File: src/rtl/pc_gen.sv
// pc_gen: program-counter generator for the hxd32 fetch unit.
// Produces the fetch address with a valid/ready handshake, computes redirect
// targets (JALR, ALU, trap entry, MRET) and parks in HALT on a misaligned
// jump target until a trap redirect recovers it.
module pc_gen #(
  parameter int               XLEN      = 32,
  parameter logic [XLEN-1:0]  RESET_VEC = '0,
  parameter int               IALIGN    = 16
) (
  input  logic            clk_i,
  input  logic            rst_n_i,
  input  logic            pc_wr_en_i,
  input  logic [2:0]      pc_wr_sel_i,
  input  logic [1:0]      pc_inc_sel_i,
  input  logic [XLEN-1:0] alu_data_i,
  input  logic [XLEN-1:0] trap_vec_i,
  input  logic [XLEN-1:0] epc_i,
  input  logic            if_ready_i,
  output logic            pc_valid_o,
  output logic [XLEN-1:0] pc_data_o,
  output logic [XLEN-1:0] pc_prev_o,
  output logic            misalign_o,
  output logic [XLEN-1:0] misalign_addr_o
);

  typedef enum logic [1:0] {
    BOOT = 2'd0,
    RUN  = 2'd1,
    HALT = 2'd2
  } state_t;

  localparam logic [2:0] SEL_NEXT = 3'd0;
  localparam logic [2:0] SEL_JALR = 3'd1;
  localparam logic [2:0] SEL_ALU  = 3'd2;
  localparam logic [2:0] SEL_TRAP = 3'd3;
  localparam logic [2:0] SEL_MRET = 3'd4;

  state_t          state_q, state_d;
  logic [XLEN-1:0] pc_q, pc_d;
  logic [XLEN-1:0] prev_q, prev_d;
  logic [XLEN-1:0] addr_q, addr_d;

  logic [XLEN-1:0] inc_base;
  logic [XLEN-1:0] inc_step;
  logic [XLEN-1:0] mret_mask;
  logic [XLEN-1:0] target;
  logic            is_jump;
  logic            misaligned;
  logic            accept_run;

  // Target address for the current select; compressed-off configs force +4 steps.
  always_comb begin
    inc_base   = pc_inc_sel_i[1] ? prev_q : pc_q;
    inc_step   = (pc_inc_sel_i[0] && (IALIGN == 16)) ? XLEN'(2) : XLEN'(4);
    mret_mask  = (IALIGN == 32) ? ~XLEN'(3) : ~XLEN'(1);
    target     = RESET_VEC;
    case (pc_wr_sel_i)
      SEL_NEXT: target = inc_base + inc_step;
      SEL_JALR: target = alu_data_i & ~XLEN'(1);
      SEL_ALU:  target = alu_data_i;
      SEL_TRAP: target = trap_vec_i & ~XLEN'(3);
      SEL_MRET: target = epc_i & mret_mask;
      default:  target = RESET_VEC;
    endcase
    is_jump    = (pc_wr_sel_i == SEL_JALR) || (pc_wr_sel_i == SEL_ALU);
    misaligned = is_jump && ((IALIGN == 32) ? target[1] : target[0]);
    accept_run = pc_wr_en_i && ((pc_wr_sel_i != SEL_NEXT) || if_ready_i);
  end

  // Next-state, next-PC and state-decoded outputs.
  always_comb begin
    state_d    = state_q;
    pc_d       = pc_q;
    prev_d     = prev_q;
    addr_d     = addr_q;
    pc_valid_o = 1'b0;
    misalign_o = 1'b0;
    case (state_q)
      BOOT: begin
        state_d = RUN;
      end
      RUN: begin
        pc_valid_o = 1'b1;
        if (accept_run) begin
          if (misaligned) begin
            addr_d  = target;
            state_d = HALT;
          end else begin
            pc_d   = target;
            prev_d = pc_q;
          end
        end
      end
      HALT: begin
        misalign_o = 1'b1;
        if (pc_wr_en_i && (pc_wr_sel_i == SEL_TRAP)) begin
          pc_d    = target;
          prev_d  = pc_q;
          state_d = RUN;
        end
      end
      default: begin
        state_d = BOOT;
      end
    endcase
  end

  // State and PC registers; reset discards any pending fault.
  always_ff @(posedge clk_i or negedge rst_n_i) begin
    if (!rst_n_i) begin
      state_q <= BOOT;
      pc_q    <= RESET_VEC;
      prev_q  <= RESET_VEC;
      addr_q  <= '0;
    end else begin
      state_q <= state_d;
      pc_q    <= pc_d;
      prev_q  <= prev_d;
      addr_q  <= addr_d;
    end
  end

  assign pc_data_o       = pc_q;
  assign pc_prev_o       = prev_q;
  assign misalign_addr_o = addr_q;

endmodule

File: config.mk
export PLATFORM = asap7
export DESIGN_NAME = pc_gen
export DESIGN_NICKNAME = d
export VERILOG_FILES = /design/src/rtl/pc_gen.sv
export SDC_FILE = /design/constraint.sdc
export NUM_CORES = 1
export LEC_CHECK = 0
export ABC_AREA = 1
export BUFFER_PORTS_ARGS = -buffer_cell BUFx2_ASAP7_75t_R
export CAP_MARGIN = 20
export CORE_UTILIZATION = 35
export CORNER = WC
export CTS_BUF_LIST = BUFx4_ASAP7_75t_R BUFx8_ASAP7_75t_R
export DETAILED_ROUTE_END_ITERATION = 6
export SLEW_MARGIN = 20
export SYNTH_ARGS = -nofsm -noshare
export SYNTH_HDL_FRONTEND = slang
export SYNTH_SLANG_ARGS = --single-unit
File: constraint.sdc
# times in ps, capacitances in fF
create_clock -name clk_i -period 455 [get_ports clk_i]
set_input_delay 91 -clock clk_i [delete_from_list [all_inputs] [get_ports clk_i]]
set_output_delay 91 -clock clk_i [all_outputs]
set_load 0.5 [all_outputs]
==> results.sh, run 1 <==
export IMPL_core_area_um2=275
export IMPL_ios=203
export IMPL_ir_worst_vdd_v=0.00495
export IMPL_place_ws_ps=-85.2
export IMPL_maxSlewViolCount=0
export IMPL_clk_pin_slew_ps=44
export IMPL_worstSetupStartpointType="flip-flop"
export IMPL_yosys_area_share_simple_pct=25.0
export IMPL_cts_tree="done"
export IMPL_yosys_warnings=1
export IMPL_grt_usage_pct=8.70
export IMPL_seq_area_um2=37.1
export IMPL_min_path_type="in -> async"
export IMPL_multiInputGateArea_um2=50.9
export IMPL_arrival_ps=522
export IMPL_clock_latency_ps=99
export IMPL_grt_pass1_vias=7555
export IMPL_ctsLongestPathBuffers=2
export IMPL_clock_fmax_ghz=2.21
export IMPL_area_delta_synth_final_pct=35.2
export IMPL_placed_cells=1270
export IMPL_io_buffers=199
export IMPL_final_area_um2=132
export IMPL_synth_area_top_cells="DFFASRHQNx1 38%, NOR2x1 11%, AOI21x1 9.5%, AO21x1 5.5%, INVx1 5.4%"
export IMPL_gr_total_overflow=0
export IMPL_synth_main_ff_cell="DFFASRHQNx1"
export IMPL_netlist_area_um2=97.8
export IMPL_power_internal_mw=0.741
export IMPL_synth_comb_area_leader="simple AND/OR/NAND/NOR gates"
export IMPL_routed_wl_mm=2.51
export IMPL_tightestPinTransition_ps=195
export IMPL_setup_tns_ps=0
export IMPL_finalCritPeriodShare_pct=99.6
export IMPL_clkPwrFrac_pct=8.9
export IMPL_vias=8087
export IMPL_m2_length_um=987
export IMPL_ys_seq_area_share_pct=38.0
export IMPL_status="finished clean"
export IMPL_fin_ws_ps=1.77
export IMPL_setup_viol=0
export IMPL_final_util_pct=48.1
export IMPL_nets=1281
export IMPL_ant_nets=0
export IMPL_detail_route_wl_per_cell_um=1.93
export IMPL_die_h_um=18.7
export IMPL_viasPerCell=6.21
export IMPL_nFillCells=1534
export IMPL_grt_max_degree=45
export IMPL_seq_power_share_pct=30.9
export IMPL_wl_m3_mm=1.15
export IMPL_synth_compound_area_share_pct=25.0
export IMPL_hold_buffers=0
export IMPL_gp_congestion=0.555
export IMPL_switching_share_pct=40.4
export IMPL_cp_num_buf_inv=1
export IMPL_n_antenna_cell=0
export IMPL_synth_adder_area_share_pct=0
export IMPL_critPathMaxStageDelay_ps=102
export IMPL_drc=0
export IMPL_place_hpwl_mm=2.04
export IMPL_cap_viol_max_count=0
export IMPL_yosysUniqueCellTypes=37
export IMPL_die_area_um2=350
export IMPL_p_total_mw=1.24
export IMPL_power_density_nw_per_um2=9410
export IMPL_htree_levels=3
export IMPL_hold_ws_ps=15.4
export IMPL_syn_area_per_cell_um2=0.131
export IMPL_min_period_ps=453
export IMPL_yosys_area_top_type="DFFASRHQNx1"
export IMPL_power_switching_mw=0.502
export IMPL_synth_seq_cells=98
export IMPL_synthCells=747
export IMPL_cts_root_buf="BUFx4"
export IMPL_cts_sinks=98
export IMPL_p_leak_nw=1380
export IMPL_m4_length_um=256
export IMPL_cpLargestDelayFamily="simple AND/OR/NAND/NOR gates"
export IMPL_worst_path_max_delay_cell="DFFASRHQNx1"
export IMPL_ff2ff_setup_slack_ps=2
export IMPL_fp_dieW_um=18.7
export IMPL_synth_top_cell_area_share_pct=38.0
export IMPL_clock_skew_ps=7.87
export IMPL_dpl_cell_area_um2=129
export IMPL_drt_iter0_drc=168
export IMPL_criticalPathCategory="reg -> reg"
export IMPL_drive_gt1_share_pct=40.6
export IMPL_final_cells=1303
export IMPL_cp_max_fo=6
export IMPL_crit_chain="INVx2, NAND2x2, OAI21x1, NAND3x2, NOR2x2, NAND2x2, OR2x2, XOR2x1, AOI21x1, AOI21x1"
export IMPL_cp_end_kind="flip-flop"
export IMPL_most_common_layout_cells="306 x BUFx2, 123 x NOR2x1, 113 x INVx1, 98 x DFFASRHQNx1, 98 x TIEHIx1"
export IMPL_required_ps=524
export IMPL_synth_xor_area_share_pct=1.18
export IMPL_first_pass_iters=4
export IMPL_initial_core_util_pct=35.6
export IMPL_combPwrFrac_pct=60.2
export IMPL_mostFrequentLayoutCell="BUFx2"
export IMPL_std_cell_rows=61
export IMPL_hold_violations=0
export IMPL_rsz0062_at_grt="true"
export IMPL_slew_headroom_pct=38.9
export IMPL_cts_buffers=9
export IMPL_async_flop_share_pct=100
export IMPL_grt_first_pass_wirelength_mm=3.84
==> synthesized netlist by cell type, types with 2 or more instances <==
cell / instances
XOR2x1: 2
NOR3x1: 3
BUFx3: 8
XOR2x2: 4
NOR2x2: 5
INVx1: 121
INVx3: 2
INVx2: 7
NAND2x2: 7
OR3x1: 2
BUFx12f: 6
BUFx6f: 8
OAI21x1: 32
NOR2x1: 126
DFFASRHQNx1: 98
NAND2x1: 46
AOI221x1: 4
OA21x2: 10
AND2x2: 41
BUFx2: 13
AND2x4: 3
AO221x1: 26
AOI21x1: 80
NAND3x1: 6
NAND3x2: 2
AND3x1: 13
AO21x1: 62
==> metal layers <==
layer	GRT usage, %	up-vias	part of all wire [%]
M7	0	-	0
M6	0	0	0
M5	2.70	0	4.7
M4	3.28	114	10
M3	16.6	442	46
M2	20.3	4394	39
M1	-	3137	-
==> worst paths after layout <==
kind                                     from                  end  cells past startpoint
max                              pc_prev_o[3]  misalign_addr_o[18]                     10
min                                   rst_n_i        pc_prev_o[19]                      1
max reg2reg                      pc_prev_o[3]  misalign_addr_o[18]                     10
min reg2reg                misalign_addr_o[0]   misalign_addr_o[0]                      2
max in group asynchronous             rst_n_i        pc_prev_o[23]                      2
min in group clk_i              alu_data_i[1]   misalign_addr_o[1]                      4
==> final cells by class <==
class | instances | area share (%)
Clock buffer | 12 | 0.981
Clock inverter | 4 | 0.243
Inverter | 130 | 4.61
Multi-Input combinational cell | 480 | 38.5
Sequential cell | 98 | 28.1
Tap cell | 122 | 2.69
Tie cell | 98 | 3.24
Timing Repair Buffer | 359 | 21.7
==> timing repair <==
item                                    in CTS  in global routing
setup buffers                                7                  9
endpoints found under the setup margin      16                 49
gates cloned                                 0                  1
pin swaps                                    6                 23
gates resized for setup                      1                 11
==> sequential cells by signal, summed over array words and instances, names as in the netlist <==
signal,cells
pc_prev_o,32
misalign_addr_o,32
pc_data_o,32
state_q,2
==> worst register-to-register path, stage by stage, from the launching register on <==
cell	delay (ps)
DFFASRHQNx1	102
INVx2	24
NAND2x2	19
OAI21x1	27
NAND3x2	38
NOR2x2	35
NAND2x2	48
OR2x2	54
XOR2x1	36
AOI21x1	23
AOI21x1	22
==> power by group through the flow <==
| stage | clock network, mW | registers [mW] | logic, mW |
|---|---|---|---|
| floorplan | 0 | 0.391 | 0.486 |
| CTS | 0.113 | 0.385 | 0.740 |
| global route | 0.119 | 0.390 | 0.793 |
| detailed placement | 0 | 0.391 | 0.732 |
| finish | 0.111 | 0.385 | 0.749 |
| global placement | 0 | 0.391 | 0.727 |
==> cells by family (layout without fill, tap and decap cells) <==
kind of cell | after synthesis | after routing
compound gates | 216 | 216
xor+xnor | 7 | 7
buf+inv | 168 | 505
flops | 98 | 98
other cells | 1 | 98
simple gates | 257 | 257
Power figures use the tool's default switching activity.
==> inputs of run 2 (changes only) <==
- CORE_UTILIZATION: 35 -> 40
- PLACE_DENSITY: default -> 0.67
==> run 2 against run 1 <==
  * Non-clock buffer count fell by 5
  * Core utilization increased by 6.5 points
  * Via count shrank 0.80%
  * Largest power group unchanged
  * Clock-buffer cell count shrank 2
  * Hold slack got worse by 5.1 ps
  * Sequential share of layout area increased by 0.22 points
==> results.sh, run 2 (synthesis results as in run 1) <==
export IMPL_required_ps=525
export IMPL_combPwrFrac_pct=60.1
export IMPL_viasPerCell=6.22
export IMPL_most_common_layout_cells="307 x BUFx2, 124 x NOR2x1, 115 x INVx1, 98 x DFFASRHQNx1, 98 x TIEHIx1"
export IMPL_switching_share_pct=40.5
export IMPL_first_pass_iters=5
export IMPL_fp_dieW_um=17.6
export IMPL_wl_m3_mm=1.13
export IMPL_hold_violations=0
export IMPL_ant_nets=0
export IMPL_critPathMaxStageDelay_ps=95
export IMPL_worstSetupStartpointType="flip-flop"
export IMPL_grt_pass1_vias=7436
export IMPL_p_leak_nw=1350
export IMPL_clk_pin_slew_ps=45
export IMPL_cap_viol_max_count=0
export IMPL_die_h_um=17.6
export IMPL_routed_wl_mm=2.42
export IMPL_clock_skew_ps=7.64
export IMPL_grt_usage_pct=9.51
export IMPL_place_hpwl_mm=1.99
export IMPL_cts_tree="done"
export IMPL_criticalPathCategory="reg -> reg"
export IMPL_m2_length_um=896
export IMPL_cts_root_buf="BUFx4"
export IMPL_std_cell_rows=57
export IMPL_tightestPinTransition_ps=160
export IMPL_setup_viol=0
export IMPL_drt_iter0_drc=195
export IMPL_ff2ff_setup_slack_ps=3
export IMPL_crit_top_cell="AOI21x1"
export IMPL_area_delta_synth_final_pct=34.2
export IMPL_gr_total_overflow=0
export IMPL_hold_buffers=0
export IMPL_finalCritPeriodShare_pct=99.4
export IMPL_setup_tns_ps=0
export IMPL_core_area_um2=240
export IMPL_cts_buffers=9
export IMPL_n_antenna_cell=0
export IMPL_power_switching_mw=0.501
export IMPL_die_area_um2=311
export IMPL_cp_end_kind="flip-flop"
export IMPL_htree_levels=3
export IMPL_worst_path_max_delay_cell="DFFASRHQNx1"
export IMPL_m4_length_um=264
export IMPL_detail_route_wl_per_cell_um=1.87
export IMPL_cp_max_fo=6
export IMPL_vias=8022
export IMPL_io_buffers=199
export IMPL_grt_max_degree=41
export IMPL_cts_sinks=98
export IMPL_seq_power_share_pct=31.0
export IMPL_nets=1276
export IMPL_power_density_nw_per_um2=9430
export IMPL_hold_ws_ps=10.3
export IMPL_mostFrequentLayoutCell="BUFx2"
export IMPL_status="finished clean"
export IMPL_clock_latency_ps=98
export IMPL_ctsLongestPathBuffers=2
export IMPL_grt_first_pass_wirelength_mm=3.71
export IMPL_power_internal_mw=0.736
export IMPL_gp_congestion=0.548
export IMPL_drc=0
export IMPL_drive_gt1_share_pct=40.1
export IMPL_nFillCells=1370
export IMPL_min_path_type="in -> async"
export IMPL_clock_fmax_ghz=2.21
export IMPL_min_period_ps=452
export IMPL_crit_chain="INVx1, NAND2x1, OAI21x1, NAND3x2, NOR2x2, NAND2x2, OR2x2, XOR2x1, AOI21x1, AOI21x1"
export IMPL_slew_headroom_pct=49.9
export IMPL_initial_core_util_pct=40.7
export IMPL_clkPwrFrac_pct=8.9
export IMPL_maxSlewViolCount=0
export IMPL_rsz0062_at_grt="true"
export IMPL_ios=203
export IMPL_ir_worst_vdd_v=0.00327
export IMPL_arrival_ps=522
==> run 2: stage by stage <==
step	util, %	cell area, um^2	std cells	total power, mW	worst slack, ps
floorplan	-	103	844	0.877	-21.5
global placement	53.4	128	1262	1.12	-81.1
detailed placement	53.4	128	1262	1.13	-87.8
CTS	54.1	130	1279	1.24	-2.03
global route	54.6	131	1290	1.29	-12.9
finish	54.6	131	1290	1.24	2.55
==> run 2: power groups by stage <==
stage	combinational (mW)	sequential, mW	clock (mW)
after global placement	0.729	0.390	0
after global routing	0.788	0.389	0.118
after detailed placement	0.735	0.391	0
after floorplan	0.486	0.391	0
final	0.743	0.384	0.110
after CTS	0.739	0.385	0.111
==> run 2: metal layers <==
metal / global-route usage [%] / vias up
M1: - / 3129
M2: 22.0 / 4294
M3: 18.3 / 469
M4: 3.22 / 128
M5: 3.25 / 2
M6: 0 / 0
M7: 0 / -
==> run 2: path summary, 6_finish.rpt <==
kind,start,to,cells after the start
worst max-delay path,pc_prev_o[2],misalign_addr_o[18],10
worst min-delay path,rst_n_i,misalign_addr_o[19],1
worst max register to register,pc_prev_o[2],misalign_addr_o[18],10
worst min register to register,misalign_addr_o[0],misalign_addr_o[0],2
max in group asynchronous,rst_n_i,misalign_addr_o[2],2
min in group clk_i,alu_data_i[0],misalign_addr_o[0],3
==> run 2: repair_timing <==
item | 4_1_cts | 5_1_grt
gates resized for setup | 2 | 9
endpoints found under the setup margin | 13 | 42
pin swaps | 0 | 19
setup buffers | 1 | 11
cloned | 0 | 0
==> run 2: critical path: cells and delay by family, from the launching register on <==
kind | cells | cell delay [ps]
AOI/OAI and AO/OA | 3 | 77
xor gates and xnor gates | 1 | 36
and+or+nand+nor | 5 | 188
buffers and inverters | 1 | 24
DFF | 1 | 95
==> run 2: layout make-up <==
class                           count  area, um^2  area share, %
Clock inverter                      6       0.496          0.378
Clock buffer                       10        1.09          0.833
Sequential cell                    98        37.1           28.3
Multi-Input combinational cell    480        50.8           38.7
Timing Repair Buffer              354        28.0           21.4
Tie cell                           98        4.29           3.27
Tap cell                          114        3.32           2.53
Inverter                          130        6.07           4.62
